Note: the PDK is modified. The flow below ran on IHP SG13G2 with a modified .lib file, in which the cells' delays, pin capacitances and power were randomly rescaled. The results are therefore not those of the original IHP SG13G2. The other PDK files (.lef, .gds, wire RC) are unchanged.

File: config.mk
export PLATFORM = ihp-sg13g2
export DESIGN_NAME = clz_skip_divider
export DESIGN_NICKNAME = d
export VERILOG_FILES = /design/src/rtl/clz_skip_divider.sv
export SDC_FILE = /design/constraint.sdc
export NUM_CORES = 1
export LEC_CHECK = 0
export BUFFER_PORTS_ARGS = -buffer_cell sg13g2_buf_2
export CORE_UTILIZATION = 40
export CTS_CLUSTER_DIAMETER = 40
export DETAILED_ROUTE_END_ITERATION = 7
export LIB_FILES = /design/modified/sg13g2_stdcell_typ_1p20V_25C.lib
export PLACE_DENSITY_LB_ADDON = 0.05
export SLEW_MARGIN = 20
export SYNTH_ARGS = -nofsm -noshare
export SYNTH_HDL_FRONTEND = slang
export SYNTH_SLANG_ARGS = --single-unit
File: constraint.sdc
create_clock -name clk -period 3.7 [get_ports clk]
set_input_delay 0.74 -clock clk [delete_from_list [all_inputs] [get_ports clk]]
set_output_delay 0.74 -clock clk [all_outputs]
set_load 0.05 [all_outputs]
File: src/rtl/clz_skip_divider.sv
`default_nettype none
// ============================================================================
// Module   : clz_skip_divider
// Brief    : Iterative unsigned restoring divider that uses the operands'
//            leading-zero counts to skip iterations that cannot yield bits.
// Revision : 1.0 - initial release
// ============================================================================
module clz_skip_divider #(
  parameter int DIV_WIDTH = 32,
  parameter int CLZ_WIDTH = $clog2(DIV_WIDTH)
) (
  input  logic                 clk,
  input  logic                 rst,
  input  logic                 start,
  input  logic [DIV_WIDTH-1:0] dividend,
  input  logic [DIV_WIDTH-1:0] divisor,
  input  logic [CLZ_WIDTH-1:0] dividend_CLZ,
  input  logic [CLZ_WIDTH-1:0] divisor_CLZ,
  input  logic                 divisor_is_zero,
  output logic [DIV_WIDTH-1:0] quotient,
  output logic [DIV_WIDTH-1:0] remainder,
  output logic                 done
);

  typedef enum logic [0:0] {
    S_IDLE = 1'b0,
    S_RUN  = 1'b1
  } state_t;

  state_t               r_state;
  state_t               w_state_next;
  logic                 w_accept;
  logic                 w_trivial;
  logic [CLZ_WIDTH-1:0] w_shift;
  logic [DIV_WIDTH:0]   w_diff;

  logic [DIV_WIDTH-1:0] r_quot;
  logic [DIV_WIDTH-1:0] r_rem;
  logic [DIV_WIDTH-1:0] r_adiv;
  logic [CLZ_WIDTH-1:0] r_count;
  logic                 r_done;

  assign w_trivial = (divisor_CLZ < dividend_CLZ);
  assign w_shift   = divisor_CLZ - dividend_CLZ;
  // Extra top bit acts as the borrow: set means the trial subtraction failed.
  assign w_diff    = {1'b0, r_rem} - {1'b0, r_adiv};

  always_ff @(posedge clk) begin
    if (rst) begin
      r_state <= S_IDLE;
    end else begin
      r_state <= w_state_next;
    end
  end

  always_comb begin
    w_state_next = r_state;
    w_accept     = 1'b0;
    case (r_state)
      S_IDLE: begin
        if (start) begin
          w_accept = 1'b1;
          if (!divisor_is_zero && !w_trivial) begin
            w_state_next = S_RUN;
          end
        end
      end
      S_RUN: begin
        if (r_count == '0) begin
          w_state_next = S_IDLE;
        end
      end
      default: w_state_next = S_IDLE;
    endcase
  end

  always_ff @(posedge clk) begin
    if (rst) begin
      r_quot  <= '0;
      r_rem   <= '0;
      r_adiv  <= '0;
      r_count <= '0;
      r_done  <= 1'b0;
    end else begin
      r_done <= 1'b0;
      assert (!(start && r_state == S_RUN))
        else $warning("clz_skip_divider: start during RUN ignored");
      if (w_accept) begin
        r_rem <= dividend;
        if (divisor_is_zero) begin
          r_quot <= '1;
          r_done <= 1'b1;
        end else if (w_trivial) begin
          r_quot <= '0;
          r_done <= 1'b1;
        end else begin
          // shift <= divisor_CLZ, so no set bit of the divisor is lost.
          r_quot  <= '0;
          r_adiv  <= divisor << w_shift;
          r_count <= w_shift;
        end
      end else if (r_state == S_RUN) begin
        if (!w_diff[DIV_WIDTH]) begin
          r_rem <= w_diff[DIV_WIDTH-1:0];
        end
        r_quot <= {r_quot[DIV_WIDTH-2:0], ~w_diff[DIV_WIDTH]};
        r_adiv <= r_adiv >> 1;
        if (r_count == '0) begin
          r_done <= 1'b1;
        end else begin
          r_count <= r_count - 1'b1;
        end
      end
    end
  end

  assign quotient  = r_quot;
  assign remainder = r_rem;
  assign done      = r_done;

endmodule
`default_nettype wire
File: ihp-sg13g2_excerpts/config.mk
# Some lines of ihp-sg13g2/config.mk
# A value set with ?= is a default, which the design's own settings replace.
export DONT_USE_CELLS += \
sg13g2_lgcp_1 \
sg13g2_sighold \
sg13g2_slgcp_1 \
sg13g2_dfrbp_2
export IO_PLACER_V ?= Metal2
export IO_PLACER_H ?= Metal3
export CORE_MARGIN ?= 17.5
export PLACE_DENSITY ?= 0.65
export MIN_ROUTING_LAYER    ?= Metal2
export MAX_ROUTING_LAYER    ?= Metal5
File: ihp-sg13g2_excerpts/tech.lef
# Some lines of ihp-sg13g2/lef/sg13g2_tech.lef
LAYER Metal1
  TYPE ROUTING ;
  DIRECTION HORIZONTAL ;
  PITCH 0.42 ;
  WIDTH 0.16 ;
END Metal1
LAYER Metal2
  TYPE ROUTING ;
  DIRECTION VERTICAL ;
  PITCH 0.48 ;
  WIDTH 0.20 ;
END Metal2
LAYER Metal3
  TYPE ROUTING ;
  DIRECTION HORIZONTAL ;
  PITCH 0.42 ;
  WIDTH 0.20 ;
END Metal3
LAYER Metal4
  TYPE ROUTING ;
  DIRECTION VERTICAL ;
  PITCH 0.48 ;
  WIDTH 0.20 ;
END Metal4
LAYER Metal5
  TYPE ROUTING ;
  DIRECTION HORIZONTAL ;
  PITCH 0.42 ;
  WIDTH 0.20 ;
END Metal5
# Some lines of ihp-sg13g2/lef/sg13g2_stdcell.lef
SITE CoreSite
  CLASS CORE ;
  SIZE 0.48 BY 3.78 ;
END CoreSite
File: ihp-sg13g2_excerpts/setRC.tcl
# Some lines of ihp-sg13g2/setRC.tcl
# kohm/um and pF/um, for estimates until the routed wires are extracted.
set_layer_rc -layer Metal2 -resistance 2.53519E-03 -capacitance 1.69121E-04
set_layer_rc -layer Metal3 -resistance 1.54329E-03 -capacitance 1.82832E-04
set_layer_rc -layer Metal4 -resistance 6.31424E-04 -capacitance 1.66454E-04
set_layer_rc -layer Metal5 -resistance 6.84051E-04 -capacitance 8.57431E-05
set_wire_rc -signal -resistance 2.07259E-03 -capacitance 1.73072E-04
set_wire_rc -clock -resistance 2.48603E-03 -capacitance 1.44812E-04
File: ihp-sg13g2_excerpts/modified/cells.lib
/* Modified .lib (not the original IHP SG13G2 values) */
/* Excerpt of the modified library that the flow read. It holds, for a selection of cell families,
   the type with the most total area after synthesis (run 1). It also covers part of the worst setup
   path after synthesis (run 1). Some of that path's arcs have their delay table, with only the
   index points near the path's slews and loads. Of an arc's conditions, only those that set its
   delay on the path are kept. The other tables are samples, cut to their first index points.
   Everything else is left out. */
/* /design/modified/sg13g2_stdcell_typ_1p20V_25C.lib (modified) */
library (sg13g2_stdcell_typ_1p20V_25C) {
  delay_model : table_lookup;
  capacitive_load_unit (1,pf);
  leakage_power_unit : "1pW";
  time_unit : "1ns";
  voltage_unit : "1V";
  nom_voltage : 1.2;
  power_lut_template (POWER_7x7ds1) {
    variable_1 : input_transition_time;
    variable_2 : total_output_net_capacitance;
  }
  lu_table_template (TIMING_DELAY_7x7ds1) {
    variable_1 : input_net_transition;
    variable_2 : total_output_net_capacitance;
  }
  power_lut_template (passive_POWER_7x1ds1) {
    variable_1 : input_transition_time;
  }
  cell (sg13g2_a21o_1) {
    area : 12.7008;
    pin (X) {
      direction : "output";
      function : "((A1*A2)+B1)";
      max_capacitance : 0.3;
      timing () {
        related_pin : "B1";
        timing_sense : positive_unate;
        timing_type : combinational;
        when : "(A1 * !A2)";
        cell_fall (TIMING_DELAY_7x7ds1) {
          index_1 ("0.0186, 0.0966");
          index_2 ("0.001, 0.0234");
          values ( \
            "0.119886, 0.205821", \
            "0.162992, 0.249422" \
          );
        }
      }
    }
    pin (A1) {
      direction : "input";
      capacitance : 0.00250017;
      rise_capacitance : 0.00249318;
      fall_capacitance : 0.00250717;
    }
    pin (A2) {
      direction : "input";
      capacitance : 0.00258275;
      rise_capacitance : 0.00262328;
      fall_capacitance : 0.00254222;
    }
    pin (B1) {
      direction : "input";
      capacitance : 0.0024211;
      rise_capacitance : 0.00248028;
      fall_capacitance : 0.00236193;
    }
  }
  cell (sg13g2_a21oi_1) {
    area : 9.072;
    cell_leakage_power : 185.453;
    pin (Y) {
      direction : "output";
      function : "!((A1*A2)+B1)";
      max_capacitance : 0.3;
      internal_power () {
        related_pin : "B1";
        rise_power (POWER_7x7ds1) {
          index_1 ("0.0186, 0.0966, 0.174");
          index_2 ("0.001, 0.0234, 0.039");
          values ( \
            "0.00185202, 0.00222153, 0.00218744", \
            "0.00180293, 0.00201601, 0.00205567", \
            "0.0019301, 0.00195279, 0.00200193" \
          );
        }
      }
    }
    pin (A1) {
      direction : "input";
      capacitance : 0.00277281;
      rise_capacitance : 0.00274705;
      fall_capacitance : 0.00279857;
    }
    pin (A2) {
      direction : "input";
      capacitance : 0.00280553;
      rise_capacitance : 0.00284815;
      fall_capacitance : 0.00276291;
    }
    pin (B1) {
      direction : "input";
      capacitance : 0.00264803;
      rise_capacitance : 0.0027129;
      fall_capacitance : 0.00258317;
    }
  }
  cell (sg13g2_and2_1) {
    area : 9.072;
    cell_leakage_power : 133.482;
    pin (X) {
      direction : "output";
      function : "(A*B)";
      max_capacitance : 0.3;
      timing () {
        related_pin : "A";
        timing_sense : positive_unate;
        timing_type : combinational;
        cell_rise (TIMING_DELAY_7x7ds1) {
          index_1 ("0.0186, 0.0966, 0.174");
          index_2 ("0.001, 0.0234");
          values ( \
            "0.0881757, 0.179659", \
            "0.130988, 0.223766", \
            "0.159083, 0.252959" \
          );
        }
      }
    }
    pin (A) {
      direction : "input";
      capacitance : 0.00241543;
      rise_capacitance : 0.00241715;
      fall_capacitance : 0.0024137;
    }
    pin (B) {
      direction : "input";
      capacitance : 0.00240931;
      rise_capacitance : 0.00246002;
      fall_capacitance : 0.0023586;
    }
  }
  cell (sg13g2_buf_1) {
    area : 7.2576;
    cell_leakage_power : 179.817;
    pin (X) {
      direction : "output";
      function : "A";
      max_capacitance : 0.3;
    }
    pin (A) {
      direction : "input";
      capacitance : 0.00217285;
      rise_capacitance : 0.00220102;
      fall_capacitance : 0.00214469;
    }
  }
  cell (sg13g2_buf_16) {
    area : 45.36;
    pin (X) {
      direction : "output";
      function : "A";
      max_capacitance : 4.8;
      timing () {
        related_pin : "A";
        timing_sense : positive_unate;
        timing_type : combinational;
        cell_fall (TIMING_DELAY_7x7ds1) {
          index_1 ("0.0186, 0.0966");
          index_2 ("0.001, 0.3744");
          values ( \
            "0.10289, 0.211183", \
            "0.163256, 0.273657" \
          );
        }
      }
    }
    pin (A) {
      direction : "input";
      capacitance : 0.0163679;
      rise_capacitance : 0.0166424;
      fall_capacitance : 0.0160934;
    }
  }
  cell (sg13g2_dfrbpq_1) {
    area : 48.9888;
    cell_leakage_power : 724.933;
    pin (Q) {
      direction : "output";
      function : "IQ";
      max_capacitance : 0.3;
      timing () {
        related_pin : "CLK";
        timing_sense : non_unate;
        timing_type : rising_edge;
        cell_rise (TIMING_DELAY_7x7ds1) {
          index_1 ("0.0186, 0.0966, 0.174");
          index_2 ("0.039, 0.0648");
          values ( \
            "0.28871, 0.367049", \
            "0.330416, 0.408364", \
            "0.358251, 0.436187" \
          );
        }
      }
    }
    pin (CLK) {
      direction : "input";
      capacitance : 0.00224344;
      rise_capacitance : 0.00240517;
      fall_capacitance : 0.00205475;
      internal_power () {
        rise_power (passive_POWER_7x1ds1) {
          index_1 ("0.0186, 0.0966, 0.174");
          values ( \
            "0.00817463, 0.00788877, 0.00790831" \
          );
        }
      }
    }
    pin (D) {
      direction : "input";
      capacitance : 0.00114989;
      rise_capacitance : 0.00114172;
      fall_capacitance : 0.00115807;
    }
    pin (RESET_B) {
      direction : "input";
      capacitance : 0.00412019;
      rise_capacitance : 0.00412824;
      fall_capacitance : 0.00411349;
    }
    ff (IQ,IQN) {
      clear : "RESET_B'";
      clocked_on : "CLK";
      next_state : "D";
    }
  }
  cell (sg13g2_inv_1) {
    area : 5.4432;
    cell_leakage_power : 74.3438;
    pin (Y) {
      direction : "output";
      function : "!(A)";
      max_capacitance : 0.3;
      timing () {
        related_pin : "A";
        timing_sense : negative_unate;
        timing_type : combinational;
        cell_rise (TIMING_DELAY_7x7ds1) {
          index_1 ("0.0186, 0.0966");
          index_2 ("0.001, 0.0234");
          values ( \
            "0.0226212, 0.0933866", \
            "0.0438167, 0.140117" \
          );
        }
      }
    }
    pin (A) {
      direction : "input";
      capacitance : 0.00263805;
      rise_capacitance : 0.00268566;
      fall_capacitance : 0.00259045;
    }
  }
  cell (sg13g2_mux2_1) {
    area : 18.144;
    cell_leakage_power : 391.679;
    pin (X) {
      direction : "output";
      function : "(!S*A0)+(S*A1)";
      max_capacitance : 0.3;
      timing () {
        related_pin : "A0";
        timing_sense : positive_unate;
        timing_type : combinational;
        cell_rise (TIMING_DELAY_7x7ds1) {
          index_1 ("0.0186, 0.0966");
          index_2 ("0.001, 0.0234");
          values ( \
            "0.125975, 0.238582", \
            "0.182603, 0.295741" \
          );
        }
      }
      internal_power () {
        related_pin : "S";
        rise_power (POWER_7x7ds1) {
          index_1 ("0.0186, 0.0966, 0.174");
          index_2 ("0.001, 0.0234, 0.039");
          values ( \
            "0.00571837, 0.00595814, 0.00597547", \
            "0.00566082, 0.00588844, 0.00592523", \
            "0.00564116, 0.00582418, 0.00586299" \
          );
        }
      }
    }
    pin (A0) {
      direction : "input";
      capacitance : 0.0025303;
      rise_capacitance : 0.00256894;
      fall_capacitance : 0.00249165;
    }
    pin (A1) {
      direction : "input";
      capacitance : 0.002625;
      rise_capacitance : 0.00266348;
      fall_capacitance : 0.00258651;
    }
    pin (S) {
      direction : "input";
      capacitance : 0.00459578;
      rise_capacitance : 0.0046379;
      fall_capacitance : 0.00455367;
    }
  }
  cell (sg13g2_nand2_1) {
    area : 7.2576;
    cell_leakage_power : 151.117;
    pin (Y) {
      direction : "output";
      function : "!(A*B)";
      max_capacitance : 0.3;
    }
    pin (A) {
      direction : "input";
      capacitance : 0.00242418;
      rise_capacitance : 0.00245922;
      fall_capacitance : 0.00238914;
    }
    pin (B) {
      direction : "input";
      capacitance : 0.00250162;
      rise_capacitance : 0.00260067;
      fall_capacitance : 0.00240257;
    }
  }
  cell (sg13g2_nand3_1) {
    area : 9.072;
    pin (Y) {
      direction : "output";
      function : "!(A*B*C)";
      max_capacitance : 0.3;
      timing () {
        related_pin : "C";
        timing_sense : negative_unate;
        timing_type : combinational;
        cell_rise (TIMING_DELAY_7x7ds1) {
          index_1 ("0.0186, 0.0966, 0.174");
          index_2 ("0.001, 0.0234");
          values ( \
            "0.0511602, 0.156307", \
            "0.100658, 0.227535", \
            "0.129226, 0.285573" \
          );
        }
      }
    }
    pin (A) {
      direction : "input";
      capacitance : 0.00241901;
      rise_capacitance : 0.00244922;
      fall_capacitance : 0.00238879;
    }
    pin (B) {
      direction : "input";
      capacitance : 0.00252797;
      rise_capacitance : 0.00261652;
      fall_capacitance : 0.00243942;
    }
    pin (C) {
      direction : "input";
      capacitance : 0.0025025;
      rise_capacitance : 0.00260421;
      fall_capacitance : 0.0024008;
    }
  }
  cell (sg13g2_nor2_1) {
    area : 7.2576;
    cell_leakage_power : 94.5328;
    pin (Y) {
      direction : "output";
      function : "!(A+B)";
      max_capacitance : 0.3;
    }
    pin (A) {
      direction : "input";
      capacitance : 0.00325353;
      rise_capacitance : 0.00322303;
      fall_capacitance : 0.00328402;
    }
    pin (B) {
      direction : "input";
      capacitance : 0.00312339;
      rise_capacitance : 0.00320226;
      fall_capacitance : 0.00304451;
    }
  }
  cell (sg13g2_nor2_2) {
    area : 10.8864;
    pin (Y) {
      direction : "output";
      function : "!(A+B)";
      max_capacitance : 0.3;
      timing () {
        related_pin : "A";
        timing_sense : negative_unate;
        timing_type : combinational;
        cell_rise (TIMING_DELAY_7x7ds1) {
          index_1 ("0.0186, 0.0966");
          index_2 ("0.001, 0.0234");
          values ( \
            "0.0598798, 0.161429", \
            "0.0953467, 0.208085" \
          );
        }
      }
    }
    pin (A) {
      direction : "input";
      capacitance : 0.00620955;
      rise_capacitance : 0.00616063;
      fall_capacitance : 0.00625847;
    }
    pin (B) {
      direction : "input";
      capacitance : 0.00599662;
      rise_capacitance : 0.0061537;
      fall_capacitance : 0.00583954;
    }
  }
  cell (sg13g2_o21ai_1) {
    area : 9.072;
    cell_leakage_power : 216.554;
    pin (Y) {
      direction : "output";
      function : "!((A1+A2)*B1)";
      max_capacitance : 0.3;
      timing () {
        related_pin : "A1";
        timing_sense : negative_unate;
        timing_type : combinational;
        cell_rise (TIMING_DELAY_7x7ds1) {
          index_1 ("0.0186, 0.0966");
          index_2 ("0.001, 0.0234");
          values ( \
            "0.110288, 0.368985", \
            "0.157325, 0.422453" \
          );
        }
      }
    }
    pin (A1) {
      direction : "input";
      capacitance : 0.00300068;
      rise_capacitance : 0.00308312;
      fall_capacitance : 0.00291824;
    }
    pin (A2) {
      direction : "input";
      capacitance : 0.00297313;
      rise_capacitance : 0.00313951;
      fall_capacitance : 0.00280676;
    }
    pin (B1) {
      direction : "input";
      capacitance : 0.00285657;
      rise_capacitance : 0.00293666;
      fall_capacitance : 0.00277648;
    }
  }
  cell (sg13g2_or3_1) {
    area : 12.7008;
    pin (X) {
      direction : "output";
      function : "(A+B+C)";
      max_capacitance : 0.3;
      timing () {
        related_pin : "A";
        timing_sense : positive_unate;
        timing_type : combinational;
        cell_fall (TIMING_DELAY_7x7ds1) {
          index_1 ("0.0966, 0.174");
          index_2 ("0.001, 0.0234");
          values ( \
            "0.279953, 0.411376", \
            "0.312947, 0.446441" \
          );
        }
      }
    }
    pin (A) {
      direction : "input";
      capacitance : 0.00225698;
      rise_capacitance : 0.00226618;
      fall_capacitance : 0.00224778;
    }
    pin (B) {
      direction : "input";
      capacitance : 0.00219904;
      rise_capacitance : 0.00223101;
      fall_capacitance : 0.00216707;
    }
    pin (C) {
      direction : "input";
      capacitance : 0.00209068;
      rise_capacitance : 0.00217447;
      fall_capacitance : 0.0020069;
    }
  }
  cell (sg13g2_or4_1) {
    area : 14.5152;
    cell_leakage_power : 147.69;
    pin (X) {
      direction : "output";
      function : "(A+B+C+D)";
      max_capacitance : 0.3;
    }
    pin (A) {
      direction : "input";
      capacitance : 0.00225143;
      rise_capacitance : 0.00226289;
      fall_capacitance : 0.00223997;
    }
    pin (B) {
      direction : "input";
      capacitance : 0.00217252;
      rise_capacitance : 0.00220306;
      fall_capacitance : 0.00214199;
    }
    pin (C) {
      direction : "input";
      capacitance : 0.00214402;
      rise_capacitance : 0.00218837;
      fall_capacitance : 0.00209968;
    }
    pin (D) {
      direction : "input";
      capacitance : 0.00207259;
      rise_capacitance : 0.00216332;
      fall_capacitance : 0.00198187;
    }
  }
  cell (sg13g2_tiehi) {
    area : 7.2576;
    cell_leakage_power : 58.6468;
    pin (L_HI) {
      direction : "output";
      function : "1";
    }
  }
  cell (sg13g2_xnor2_1) {
    area : 14.5152;
    cell_leakage_power : 200.61;
    pin (Y) {
      direction : "output";
      function : "!(A^B)";
      max_capacitance : 0.3;
      timing () {
        related_pin : "B";
        timing_sense : positive_unate;
        timing_type : combinational;
        when : "A";
        cell_rise (TIMING_DELAY_7x7ds1) {
          index_1 ("0.0186, 0.0966, 0.174");
          index_2 ("0.001, 0.0234");
          values ( \
            "0.0987043, 0.195599", \
            "0.14548, 0.24456", \
            "0.176435, 0.276811" \
          );
        }
      }
    }
    pin (A) {
      direction : "input";
      capacitance : 0.00522826;
      rise_capacitance : 0.00525913;
      fall_capacitance : 0.0051974;
    }
    pin (B) {
      direction : "input";
      capacitance : 0.00473213;
      rise_capacitance : 0.00475194;
      fall_capacitance : 0.00471232;
    }
  }
}
# results with the modified .lib
* Word-level counts from Yosys, hierarchy flattened
Cells that the tools add are included.
Word-level totals: register bits after elaboration 103, memory bits (writable) 0, word-level logic and storage cells 51, input bits 78, latch bits 0, memories kept 0, output and inout bits 65, ROM bits 0
Operators by class: divide/modulo/power cells 0, equality and inequality tests 4, shifts and indexed selects 1, multiply operators 0, add/sub/neg operators 3, $lt $le $gt $ge 1, reductions and logical operators 8, multiplexer cells 26, bitwise logic cells 2
Operators by type and width (number):
- 32-bit two-way mux | 10
- 32-bit by 32-bit subtractor with 33-bit output | 1
- 32-bit by 5-bit left shift with 32-bit output | 1
- 5-bit two-way mux | 5
- 1-bit two-way mux | 10
- 2-bit inequality test (second input constant) | 4
- 5-bit logical NOT | 1
- 5-bit less-than comparator | 1
- 5-bit by 1-bit subtractor with 5-bit output (second input constant) | 1
- 5-bit subtractor | 1
- 4-bit AND reduction | 1
- 3-bit AND reduction | 1
- 1-bit logical NOT | 2
- 1-bit inverter | 2
- 1-bit case mux with 2 select lines | 1
- 2-bit AND reduction | 1
- 2-bit nonzero test | 1
- 1-bit logical AND | 1

* Depth between registers and ports, before layout
Gate-level depths: netlist (run 1).
depth in word-level cells 6, gate-level depth with buffers 17, mapped depth without buffers 11

* Least setup slack after synthesis (run 1)
No wires, ideal clock.
kind reg2reg, start point reg r_rem[11] (netlist: remainder[11]), end point reg r_rem[28] (netlist: remainder[28]), cell stages (with the launch flop) 18, data required time 3549 ps, slack 274 ps, arrival 3275 ps, clock period less this slack 3426 ps, cells stage by stage dfrbpq_1 -> buf_8 -> xnor2_1 -> nand4_1 -> or4_1 -> a21o_1 -> nand3_1 -> buf_8 -> a21o_2 -> buf_8 -> a221oi_1 -> or3_1 -> buf_4 -> buf_16 -> buf_16 -> nor2_2 -> xnor2_1 -> a21oi_1
On the way: longest elaborated chain between the ends 4
Ends and longest elaborated chain:
- start, declared | line 38 | logic [DIV_WIDTH-1:0] r_rem;
- start signal, assigned | line 89 | r_rem <= dividend;
- start signal, assigned | line 104 | r_rem <= w_diff[DIV_WIDTH-1:0];
- 32-bit by 32-bit subtractor with 33-bit output * | line 46 | assign w_diff = {1'b0, r_rem} - {1'b0, r_adiv};
- 32-bit two-way mux | line 103 | if (!w_diff[DIV_WIDTH]) begin
- 32-bit two-way mux | line 102 | end else if (r_state == S_RUN) begin
- 32-bit two-way mux | line 88 | if (w_accept) begin
Mark *: on every way between the ends. The rest lies on a longest branch, timed or not. The select of a mux whose other input is x is not followed. A chain may end at the register's enable or synchronous reset.

* Final worst setup path (run 1)
start point reg r_adiv[10], end point reg r_rem[23] (netlist: remainder[23])
On the way: longest elaborated chain between the ends 4
Ends and longest elaborated chain:
- start, declared | line 39 | logic [DIV_WIDTH-1:0] r_adiv;
- start signal, assigned | line 99 | r_adiv <= divisor << w_shift;
- start signal, assigned | line 107 | r_adiv <= r_adiv >> 1;
- 32-bit by 32-bit subtractor with 33-bit output * | line 46
- 32-bit two-way mux | line 103
- 32-bit two-way mux | line 102
- 32-bit two-way mux | line 88
Marks and branches as above.

* The excerpt's cells in the synthesized netlist (run 1)
Instances and area:
- dfrbpq_1 | number 103, total area 5045.8 um^2
- mux2_1 | number 88, total area 1596.7 um^2
- a21oi_1 | number 153, total area 1388.0 um^2
- o21ai_1 | number 104, total area 943.5 um^2
- nor2_1 | number 126, total area 914.5 um^2
- xnor2_1 | number 57, total area 827.4 um^2
- nand2_1 | number 95, total area 689.5 um^2
- buf_1 | number 64, total area 464.5 um^2
- nand3_1 | number 31, total area 281.2 um^2
- and2_1 | number 27, total area 244.9 um^2
- buf_16 | number 5, total area 226.8 um^2
- nor2_2 | number 20, total area 217.7 um^2
- inv_1 | number 28, total area 152.4 um^2
- a21o_1 | number 11, total area 139.7 um^2
- or4_1 | number 8, total area 116.1 um^2
- or3_1 | number 3, total area 38.1 um^2
- tiehi | number 1, total area 7.3 um^2
- types not in the excerpt (22) | number 244, total area 2808.4 um^2
- total | number 1168, total area 16102.5 um^2

* Cell delays on the worst setup path before layout (run 1)
No wires, ideal clock.
Start of the path: kind reg2reg, clock arrival at the launching flip-flop 0.0000 ns
Arc by arc:
- dfrbpq_1 | arc CLK->Q, edges rise->rise, input slew 0.0000 ns, load 0.0584 pF, cell delay 0.3376 ns, arrival at the output 0.3376 ns
- buf_8 | arc A->X, edges rise->rise, input slew 0.2651 ns, load 0.0208 pF, cell delay 0.2404 ns, arrival at the output 0.5781 ns
- xnor2_1 | arc A->Y, edges rise->rise, input slew 0.0579 ns, load 0.0026 pF, cell delay 0.1356 ns, arrival at the output 0.7136 ns
- nand4_1 | arc D->Y, edges rise->fall, input slew 0.0805 ns, load 0.0076 pF, cell delay 0.2556 ns, arrival at the output 0.9693 ns
- or4_1 | arc A->X, edges fall->fall, input slew 0.2061 ns, load 0.0024 pF, cell delay 0.4245 ns, arrival at the output 1.3938 ns
- a21o_1 | arc B1->X, edges fall->fall, input slew 0.0727 ns, load 0.0024 pF, cell delay 0.1552 ns, arrival at the output 1.5489 ns
- nand3_1 | arc C->Y, edges fall->rise, input slew 0.0365 ns, load 0.0084 pF, cell delay 0.0987 ns, arrival at the output 1.6476 ns
- buf_8 | arc A->X, edges rise->rise, input slew 0.1034 ns, load 0.0290 pF, cell delay 0.1744 ns, arrival at the output 1.8220 ns
- a21o_2 | arc A1->X, edges rise->rise, input slew 0.0515 ns, load 0.0084 pF, cell delay 0.1526 ns, arrival at the output 1.9746 ns
- buf_8 | arc A->X, edges rise->rise, input slew 0.0509 ns, load 0.0130 pF, cell delay 0.1243 ns, arrival at the output 2.0989 ns
- a221oi_1 | arc A1->Y, edges rise->fall, input slew 0.0353 ns, load 0.0022 pF, cell delay 0.0860 ns, arrival at the output 2.1850 ns
- or3_1 | arc A->X, edges fall->fall, input slew 0.0996 ns, load 0.0034 pF, cell delay 0.2954 ns, arrival at the output 2.4803 ns
- buf_4 | arc A->X, edges fall->fall, input slew 0.0630 ns, load 0.0201 pF, cell delay 0.1582 ns, arrival at the output 2.6385 ns
- buf_16 | arc A->X, edges fall->fall, input slew 0.0516 ns, load 0.0741 pF, cell delay 0.1498 ns, arrival at the output 2.7883 ns
- buf_16 | arc A->X, edges fall->fall, input slew 0.0500 ns, load 0.0622 pF, cell delay 0.1451 ns, arrival at the output 2.9334 ns
- nor2_2 | arc A->Y, edges fall->rise, input slew 0.0464 ns, load 0.0048 pF, cell delay 0.0902 ns, arrival at the output 3.0236 ns
- xnor2_1 | arc B->Y, edges rise->rise, input slew 0.0824 ns, load 0.0028 pF, cell delay 0.1451 ns, arrival at the output 3.1687 ns
- a21oi_1 | arc A2->Y, edges rise->fall, input slew 0.1239 ns, load 0.0012 pF, cell delay 0.1064 ns, arrival at the output 3.2750 ns
End of the path: arrival 3.2750 ns, data required time 3.5487 ns, slack 0.2737 ns

# results with the modified .lib
==> flow_metrics.py, run 1 <==
metrics = {
    "worst_setup_path": {
        "path_class": "register to register",
        "cp_max_fo": 7,
        "worstPathRequired_ns": 4.08,
        "start_kind": "register",
        "worstSetupEndpointType": "register",
        "arrival_ns": 3.84,
    },
    "min_path": {
        "hp-class": "register to register",
    },
    "synth": {
        "synth_seq_cells": 103,
        "syn_avg_cell_area_um2": 13.79,
        "synth.area.top_cells": "dfrbpq_1 31%, mux2_1 9.9%, a21oi_1 8.6%",
        "synth_top_area_share_pct": 31.34,
        "ys_seq_area_share_pct": 31.34,
        "synth_area_um2": 16100,
        "yosys.area.top_type": "dfrbpq_1",
        "synth_cell_types": 39,
        "ys.warnings.count": 1,
        "synth_flop_cell": "dfrbpq_1",
        "synthCells": 1168,
    },
    "floorplanning": {
        "core-area_um2": 39340,
        "nWellTaps": 0,
        "rows": 52,
        "die_w_um": 235.6,
        "dieArea_um2": 55530,
        "ios": 143,
        "die_h_um": 235.6,
        "initial_utilization_pct": 40.93,
    },
    "timing": {
        "maxSlewViolCount": 0,
        "min_period_ns": 3.458,
        "relSlewSlack_pct": 72.47,
        "hold_viol": 0,
        "worstMarginPinSlew_ns": 0.6904,
        "clock.fmax_ghz": 0.2892,
        "timing.hold.ws_ns": 0.3895,
        "rsz0062_at_grt": "yes",
        "setup_violations": 0,
        "drv_fanout": 1,
        "min_period_over_period_pct": 93.46,
        "finClkSkew_ns": 0.007040,
    },
    "drt": {
        "routed_wl_mm": 35.07,
        "routed_via_density": 5.635,
        "maxUsedRoutingLayer": "Metal4",
        "first_iter_violations": 355,
        "wl_metal3_mm": 17.12,
        "first_pass_iters": 4,
        "ant_nets": 0,
        "wl_per_cell_um": 23.63,
        "vias": 8362,
        "metal2Wirelength_mm": 17.64,
        "dr_wl_metal4_um": 314,
        "drc": 0,
    },
    "clocking": {
        "cts_tree": "built",
        "clkTransAtPathRegs_ns": 0.06,
        "cts_buffer_depth": 2,
        "h-tree-depth": 4,
        "insertion_delay_ns": 0.52,
        "clockRootBuffer": "buf_8",
        "numCtsBuffers": 17,
        "clock_sinks": 103,
    },
    "place": {
        "hpwlAfterDp_mm": 29.01,
        "place.port_buffers": 142,
        "dp_cells": 1450,
        "place_area_um2": 18180,
        "gp_congestion": 0.5539,
    },
    "global_routing": {
        "track_usage_pct": 8.405,
        "antenna_found_initial": 0,
        "grt_start_max_net_pins": 17,
        "grt_pass1_vias": 8941,
        "overflow": 0,
        "grt_pass1_wl_mm": 55.92,
    },
    "cells_and_area": {
        "area_growth_syn_to_layout_pct": 18.43,
        "n_fill_cell": 2464,
        "final-seq-area_um2": 5046,
        "final_core_util_pct": 48.47,
        "multi_input_area_um2": 9727,
        "layout.cells.non_filler": 1484,
        "layout.nets": 1555,
        "fin_area_um2": 19070,
        "drive_gt1_share_pct": 15.23,
        "num_antenna_cells": 0,
    },
    "run_status": {
        "status": "finished with violations",
        "violations": "max-fanout violations",
    },
    "power": {
        "max-vdd-ir-drop_mv": 3.107,
        "power.total_mw": 3.252,
        "powerDensity_nw_per_um2": 170.5,
        "p_leak_nw": 1478,
    },
    "job": {
        "maxCapViolCount": 0,
    },
}
==> report_power, final <==
group          internal, mW  switching [mW]
logic                 0.384           0.604
registers              1.18          0.0671
clock network         0.680           0.330
==> worst paths after layout <==
| check | endpoint | start | depth (start not counted) | slack [ns] |
|---|---|---|---|---|
| setup reg to reg | remainder[23] | r_adiv[10] | 12 | 0.24 |
| setup / recovery | remainder[23] | r_adiv[10] | 12 | 0.24 |
| hold reg to reg | quotient[24] | quotient[23] | 2 | 0.39 |
| hold / removal | quotient[24] | quotient[23] | 2 | 0.39 |
==> worst max-delay path, cell delays in order (launching register included) <==
cell and delay [ns]:
dfrbpq_1 0.29, xor2_1 0.20, or4_1 0.44, or4_1 0.39, a21o_1 0.19, nand3_1 0.19, a21o_2 0.24, a221oi_1 0.11
or3_1 0.38, buf_8 0.22, buf_1 0.19, or4_1 0.39, nand3_1 0.08
==> state kept, by name, summed over array words and instances, names as in the netlist <==
| signal | cells |
|---|---|
| quotient | 32 |
| remainder | 32 |
| done | 1 |
| r_state | 1 |
| r_count | 5 |
| r_adiv | 32 |
==> per-layer routing <==
layer | track usage (%) | up-vias
Metal1 | - | 4625
Metal2 | 18.77 | 3677
Metal3 | 15.12 | 60
Metal4 | 0 | 0
Metal5 | 0 | -
==> cell usage after synthesis, drive strengths merged (12+ instances only) <==
cell and count:
nand3 31, xnor2 57, and2 27, a221oi 31, xor2 13, a21oi 154
nor3 37, o21ai 104, inv 28, nand2 95, a21o 12, nand2b 39
dfrbpq 103, mux2 88, nor2 146, buf 106, nor2b 43
==> per-stage QoR <==
stage          setup slack, ns  setup TNS, ns
2_1_floorplan           0.2737              0
3_3_place_gp           0.02236              0
3_5_place_dp           0.02129              0
4_1_cts                 0.1396              0
5_1_grt               -0.01189       -0.01954
6_report                0.2418              0
==> logic make-up (layout without fill, tap and decap cells) <==
group | Yosys count | after routing | synth area share, %
and+or+nand+nor | 460 | 460 | 24.78
AOI/OAI and AO/OA | 310 | 310 | 18.93
buffers and inverters | 134 | 348 | 8.214
DFF | 103 | 103 | 31.34
muxes | 90 | 90 | 10.39
xor gates and xnor gates | 70 | 70 | 6.310
other | 1 | 103 | 0.04507
==> cell usage in the layout (no fill, tap or decap), drive strengths merged, types with 5 or more instances in the layout <==
| cell type | count |
|---|---|
| nor2b | 43 |
| or4 | 8 |
| buf | 320 |
| tiehi | 103 |
| nand2 | 95 |
| a221oi | 31 |
| nand3b | 5 |
| nand3 | 31 |
| mux2 | 88 |
| dfrbpq | 103 |
| xor2 | 13 |
| nor2 | 146 |
| a22oi | 9 |
| o21ai | 104 |
| nor3 | 37 |
| nand2b | 39 |
| or2 | 9 |
| inv | 28 |
| a21oi | 154 |
| xnor2 | 57 |
| nor4 | 8 |
| and2 | 27 |
| a21o | 12 |
==> final cells by class <==
cell class | count | area share (%)
Clock buffer | 26 | 4.357
Inverter | 28 | 0.7992
Multi-Input combinational cell | 930 | 51.00
Sequential cell | 103 | 26.46
Tie cell | 103 | 3.920
Timing Repair Buffer | 294 | 13.46
==> what timing repair did <==
| action | 4_1_cts | 5_1_grt |
|---|---|---|
| setup endpoints to repair | 0 | 27 |
| setup buffers | 0 | 8 |
| hold buffers | 0 | 0 |
| resized for setup | 0 | 1 |
No activity file was read; power rests on OpenSTA's default activity.
==> run 2, diff against run 1 <==
GPL_TIMING_DRIVEN = 0   (was not set)
SKIP_CTS_REPAIR_TIMING = 1   (was not set)
SLEW_MARGIN = not set   (was 20)
# results with the modified .lib
==> run 2 against run 1 <==
  * The flow still finishes with violations (max-fanout violations)
  * Utilization is 2.8 points higher
  * Sequential power barely moved
  * Via count rose by 8.6%
  * Clock power barely moved
  * Wire length increased by 18%
  * First-iteration DRC count up 45%
  * Register-to-register slack worse by 0.16 ns
  * Largest power group unchanged
==> flow_metrics.py, run 2 (synthesis gave the netlist of run 1 again) <==
metrics = {
    "drt": {
        "metal2Wirelength_mm": 21.14,
        "routed_wl_mm": 41.27,
        "wl_metal3_mm": 19.11,
        "ant_nets": 0,
        "vias": 9079,
        "drc": 0,
        "wl_per_cell_um": 26.59,
        "first_pass_iters": 5,
        "routed_via_density": 5.850,
        "first_iter_violations": 516,
        "dr_wl_metal4_um": 990,
    },
    "clocking": {
        "clockRootBuffer": "buf_8",
        "numCtsBuffers": 17,
        "cts_buffer_depth": 2,
        "h-tree-depth": 4,
        "clock_sinks": 103,
        "clkTransAtPathRegs_ns": 0.06,
        "cts_tree": "built",
        "insertion_delay_ns": 0.52,
    },
    "timing": {
        "setup_ws_ns": 0.07806,
        "min_period_over_period_pct": 97.89,
        "worstMarginPinSlew_ns": 0.4851,
        "finClkSkew_ns": 0.007163,
        "rsz0062_at_grt": "yes",
        "relSlewSlack_pct": 80.65,
        "clock.fmax_ghz": 0.2761,
        "min_period_ns": 3.622,
        "timing.hold.ws_ns": 0.3918,
        "drv_fanout": 1,
        "hold_viol": 0,
        "setup_violations": 0,
        "maxSlewViolCount": 0,
    },
    "worst_setup_path": {
        "worstSetupEndpointType": "register",
        "worstPathRequired_ns": 4.09,
        "path_cells": "xor2_1 -> or4_1 -> or4_1 -> a21o_1 -> nand3_1 -> buf_8 -> buf_16 -> a21o_2 -> a221oi_1 -> or3_1 -> buf_8 -> buf_16 -> buf_16 -> buf_16 -> o21ai_1 -> and4_1",
        "crit_buf_inv": 6,
        "start_kind": "register",
        "crit_path_start": "r_adiv[13]",
        "slowest_stage": "or4_1",
        "arrival_ns": 4.01,
        "cp_max_fo": 8,
        "r2r-start": "r_adiv[13]",
        "cpLargestDelayFamily": "simple AND/OR/NAND/NOR gates",
        "cp_common_cell": "buf_16",
        "critical-path-max-stage-delay_ns": 0.43,
        "path_class": "register to register",
    },
    "place": {
        "place.port_buffers": 141,
        "hpwlAfterDp_mm": 33.61,
        "place_area_um2": 18650,
        "place_worst_setup_slack_ns": -1.846,
        "gp_congestion": 0.5540,
    },
    "power": {
        "power.total_mw": 3.380,
        "powerDensity_nw_per_um2": 167.5,
        "p_leak_nw": 1441,
        "max-vdd-ir-drop_mv": 4.611,
    },
    "cells_and_area": {
        "final_core_util_pct": 51.30,
        "n_fill_cell": 2437,
        "fin_area_um2": 20180,
        "drive_gt1_share_pct": 19.01,
        "layout_common_cells": "193 x buf_2, 152 x a21oi_1, 150 x buf_1, 126 x nor2_1, 104 x o21ai_1",
        "num_antenna_cells": 0,
        "area_growth_syn_to_layout_pct": 25.33,
        "layout.nets": 1623,
        "layout_commonest_cell": "buf_2",
    },
    "floorplanning": {
        "nWellTaps": 0,
        "rows": 52,
        "die_h_um": 235.6,
        "initial_utilization_pct": 40.93,
        "ios": 143,
        "dieArea_um2": 55530,
        "die_w_um": 235.6,
        "core-area_um2": 39340,
    },
    "run_status": {
        "status": "finished with violations",
        "violations": "max-fanout violations",
    },
    "global_routing": {
        "grt_pass1_vias": 9101,
        "overflow": 0,
        "grt_pass1_wl_mm": 62.11,
        "track_usage_pct": 9.694,
        "grt_start_max_net_pins": 17,
        "antenna_found_initial": 0,
    },
    "min_path": {
        "hp-start": "quotient[29]",
        "hp-class": "register to register",
    },
    "job": {
        "maxCapViolCount": 0,
    },
}
==> run 2: worst paths after layout <==
path,endpoint,slack (ns),cells after the start
worst max-delay path,remainder[15],0.08,16
worst min-delay path,quotient[30],0.39,2
worst max register to register,remainder[15],0.08,16
worst min register to register,quotient[30],0.39,2
==> run 2: per-stage QoR <==
stage / TNS, ns / instances
2_1_floorplan: 0 / 1270
3_3_place_gp: -8.435 / 1411
3_5_place_dp: -68.85 / 1484
4_1_cts: -53.23 / 1510
5_1_grt: -4.900 / 1552
6_report: 0 / 1552
==> run 2: layer usage <==
| layer | vias up | share of wire (%) | track usage (%) |
|---|---|---|---|
| Metal2 | 4164 | 51 | 22.82 |
| Metal4 | 3 | 2.4 | 0.1568 |
| Metal1 | 4764 | - | - |
| Metal5 | - | 0.053 | 0 |
| Metal3 | 148 | 46 | 16.39 |
==> run 2: layout make-up <==
| type | instances | area [µm²] | area share (%) |
|---|---|---|---|
| Buffer | 96 | 990.7 | 4.909 |
| Timing Repair Buffer | 266 | 2586 | 12.81 |
| Tie cell | 103 | 747.5 | 3.704 |
| Multi-Input combinational cell | 930 | 9810 | 48.61 |
| Clock buffer | 26 | 831.0 | 4.118 |
| Sequential cell | 103 | 5064 | 25.09 |
| Inverter | 28 | 152.4 | 0.7552 |
==> run 2: worst min-delay path: stages, from the launching register on <==
cell      delay, ns
dfrbpq_1       0.21
a21oi_1        0.09
nor2_1         0.05
==> run 2: power breakdown <==
part / internal (mW) / total, mW / switching (mW)
clock: 0.681 / 1.02 / 0.340
sequential: 1.19 / 1.24 / 0.0542
combinational: 0.445 / 1.12 / 0.673
total: 2.31 / 3.38 / 1.07
==> run 3, diff against run 2 <==
PLACE_DENSITY = 0.56   (was not set)
PLACE_DENSITY_LB_ADDON = not set   (was 0.05)
SKIP_LAST_GASP = 1   (was not set)
# results with the modified .lib
==> run 3 against run 2 <==
  * The flow still finishes with violations (max-fanout violations)
  * Clock skew is 0.00097 ns lower
  * Non-clock buffer count is 10 lower
  * Wire length is 1.5% lower
  * Critical path depth stayed put
  * Design area is 0.78% lower
  * Sequential power hardly changed
  * Flip-flop and latch count stayed put
  * Clock-buffer cell count stayed put
  * Register-to-register slack hardly changed
  * First-iteration DRC count is 9.1% lower
  * Combinational power hardly changed
  * Final cell count is 0.64% lower
  * Critical endpoint is now remainder[19]
==> flow_metrics.py, run 3 (synthesis gave the netlist of run 1 again) <==
metrics = {
    "run_status": {
        "status": "finished with violations",
        "violations": "max-fanout violations",
    },
    "timing": {
        "setup_ws_ns": 0.07510,
        "timing.hold.ws_ns": 0.3941,
        "worstMarginPinSlew_ns": 0.5546,
        "hold_viol": 0,
        "min_period_ns": 3.625,
        "maxSlewViolCount": 0,
        "rsz0062_at_grt": "yes",
        "min_period_over_period_pct": 97.97,
        "relSlewSlack_pct": 77.88,
        "clock.fmax_ghz": 0.2759,
        "setup_violations": 0,
        "drv_fanout": 1,
        "finClkSkew_ns": 0.006196,
    },
    "clocking": {
        "insertion_delay_ns": 0.52,
        "cts_tree": "built",
        "h-tree-depth": 4,
        "cts_buffer_depth": 2,
        "clockRootBuffer": "buf_8",
        "clock_sinks": 103,
        "numCtsBuffers": 17,
        "clkTransAtPathRegs_ns": 0.06,
    },
    "drt": {
        "first_iter_violations": 469,
        "wl_per_cell_um": 26.36,
        "drc": 0,
        "vias": 9026,
        "routed_via_density": 5.853,
        "first_pass_iters": 4,
        "ant_nets": 0,
        "routed_wl_mm": 40.65,
    },
    "job": {
        "maxCapViolCount": 0,
    },
    "place": {
        "place.port_buffers": 141,
        "hpwlAfterDp_mm": 33.49,
        "place_worst_setup_slack_ns": -1.793,
        "dp_cells": 1484,
        "gp_congestion": 0.5617,
    },
    "floorplanning": {
        "rows": 52,
        "dieArea_um2": 55530,
        "die_w_um": 235.6,
        "core-area_um2": 39340,
        "nWellTaps": 0,
        "initial_utilization_pct": 40.93,
        "die_h_um": 235.6,
        "ios": 143,
    },
    "cells_and_area": {
        "layout_common_cells": "190 x buf_2, 151 x a21oi_1, 146 x buf_1, 126 x nor2_1, 104 x o21ai_1",
        "num_antenna_cells": 0,
        "layout_commonest_cell": "buf_2",
        "layout.cells.non_filler": 1542,
        "drive_gt1_share_pct": 18.81,
        "area_growth_syn_to_layout_pct": 24.35,
        "layout.nets": 1613,
    },
    "power": {
        "powerDensity_nw_per_um2": 167.5,
        "p_leak_nw": 1440,
        "max-vdd-ir-drop_mv": 7.207,
        "power.total_mw": 3.354,
    },
    "global_routing": {
        "grt_pass1_wl_mm": 61.75,
        "track_usage_pct": 9.586,
        "grt_start_max_net_pins": 17,
        "grt_pass1_vias": 9291,
        "overflow": 0,
        "antenna_found_initial": 0,
    },
    "worst_setup_path": {
        "worstSetupEndpointType": "register",
        "worstPathRequired_ns": 4.08,
        "start_kind": "register",
        "arrival_ns": 4.00,
        "path_class": "register to register",
        "cp_max_fo": 6,
    },
    "min_path": {
        "hp-class": "register to register",
    },
}
-- run 3: changes by cell type in the layout (fill, tap and decap cells not counted), moves of 2 or more --
cell      previous run  this run
dfrbpq_2            10        14
buf_1              150       146
nor2b_2             10         8
dfrbpq_1            93        89
buf_2              193       190
nor2b_1             33        35
buf_8                9         7
-- run 3: cell type report --
type	count	area, µm²
Buffer	95	945.3
Fill cell	2450	19320
Tie cell	103	747.5
Multi-Input combinational cell	930	9794
Sequential cell	103	5071
Timing Repair Buffer	257	2482
Inverter	28	152.4
Clock buffer	26	831.0
-- run 3: per-stage QoR --
stage          cell area, µm²  TNS, ns  util, %
2_1_floorplan           16840        0        -
3_5_place_dp            18650   -64.24    47.41
6_report                20020        0    50.89
3_3_place_gp            18120   -7.488    46.06
5_1_grt                 20020   -5.212    50.89
4_1_cts                 19480   -50.08    49.52
-- run 3: final timing paths --
check / start / slack, ns / cells after the start / end
worst max-delay path: remainder[13] / 0.08 / 16 / remainder[19]
worst min-delay path: quotient[26] / 0.39 / 2 / quotient[27]
worst max register to register: remainder[13] / 0.08 / 16 / remainder[19]
worst min register to register: quotient[26] / 0.39 / 2 / quotient[27]
-- run 3: power by group --
group	total [mW]	internal, mW	switching (mW)
logic	1.10	0.434	0.666
clock network	1.01	0.681	0.332
registers	1.24	1.19	0.0543
total	3.35	2.30	1.05
-- run 3: layer usage --
layer	up-vias	GRT usage, %	wire length, µm
Metal2	4129	22.29	20650
Metal3	148	16.42	18960
Metal4	2	0.1568	1011
Metal1	4747	-	-
Metal5	-	0	21
-- run 3: worst max-delay path, stage by stage, from the launching register on --
cell,delay [ns]
dfrbpq_2,0.24
xor2_1,0.17
or4_1,0.42
or4_1,0.38
a21o_1,0.17
nand3_1,0.14
buf_8,0.19
buf_16,0.13
a21o_2,0.17
a221oi_1,0.12
or3_1,0.33
buf_8,0.17
buf_1,0.14
buf_8,0.15
or4_1,0.27
mux2_1,0.21
nand3_1,0.07
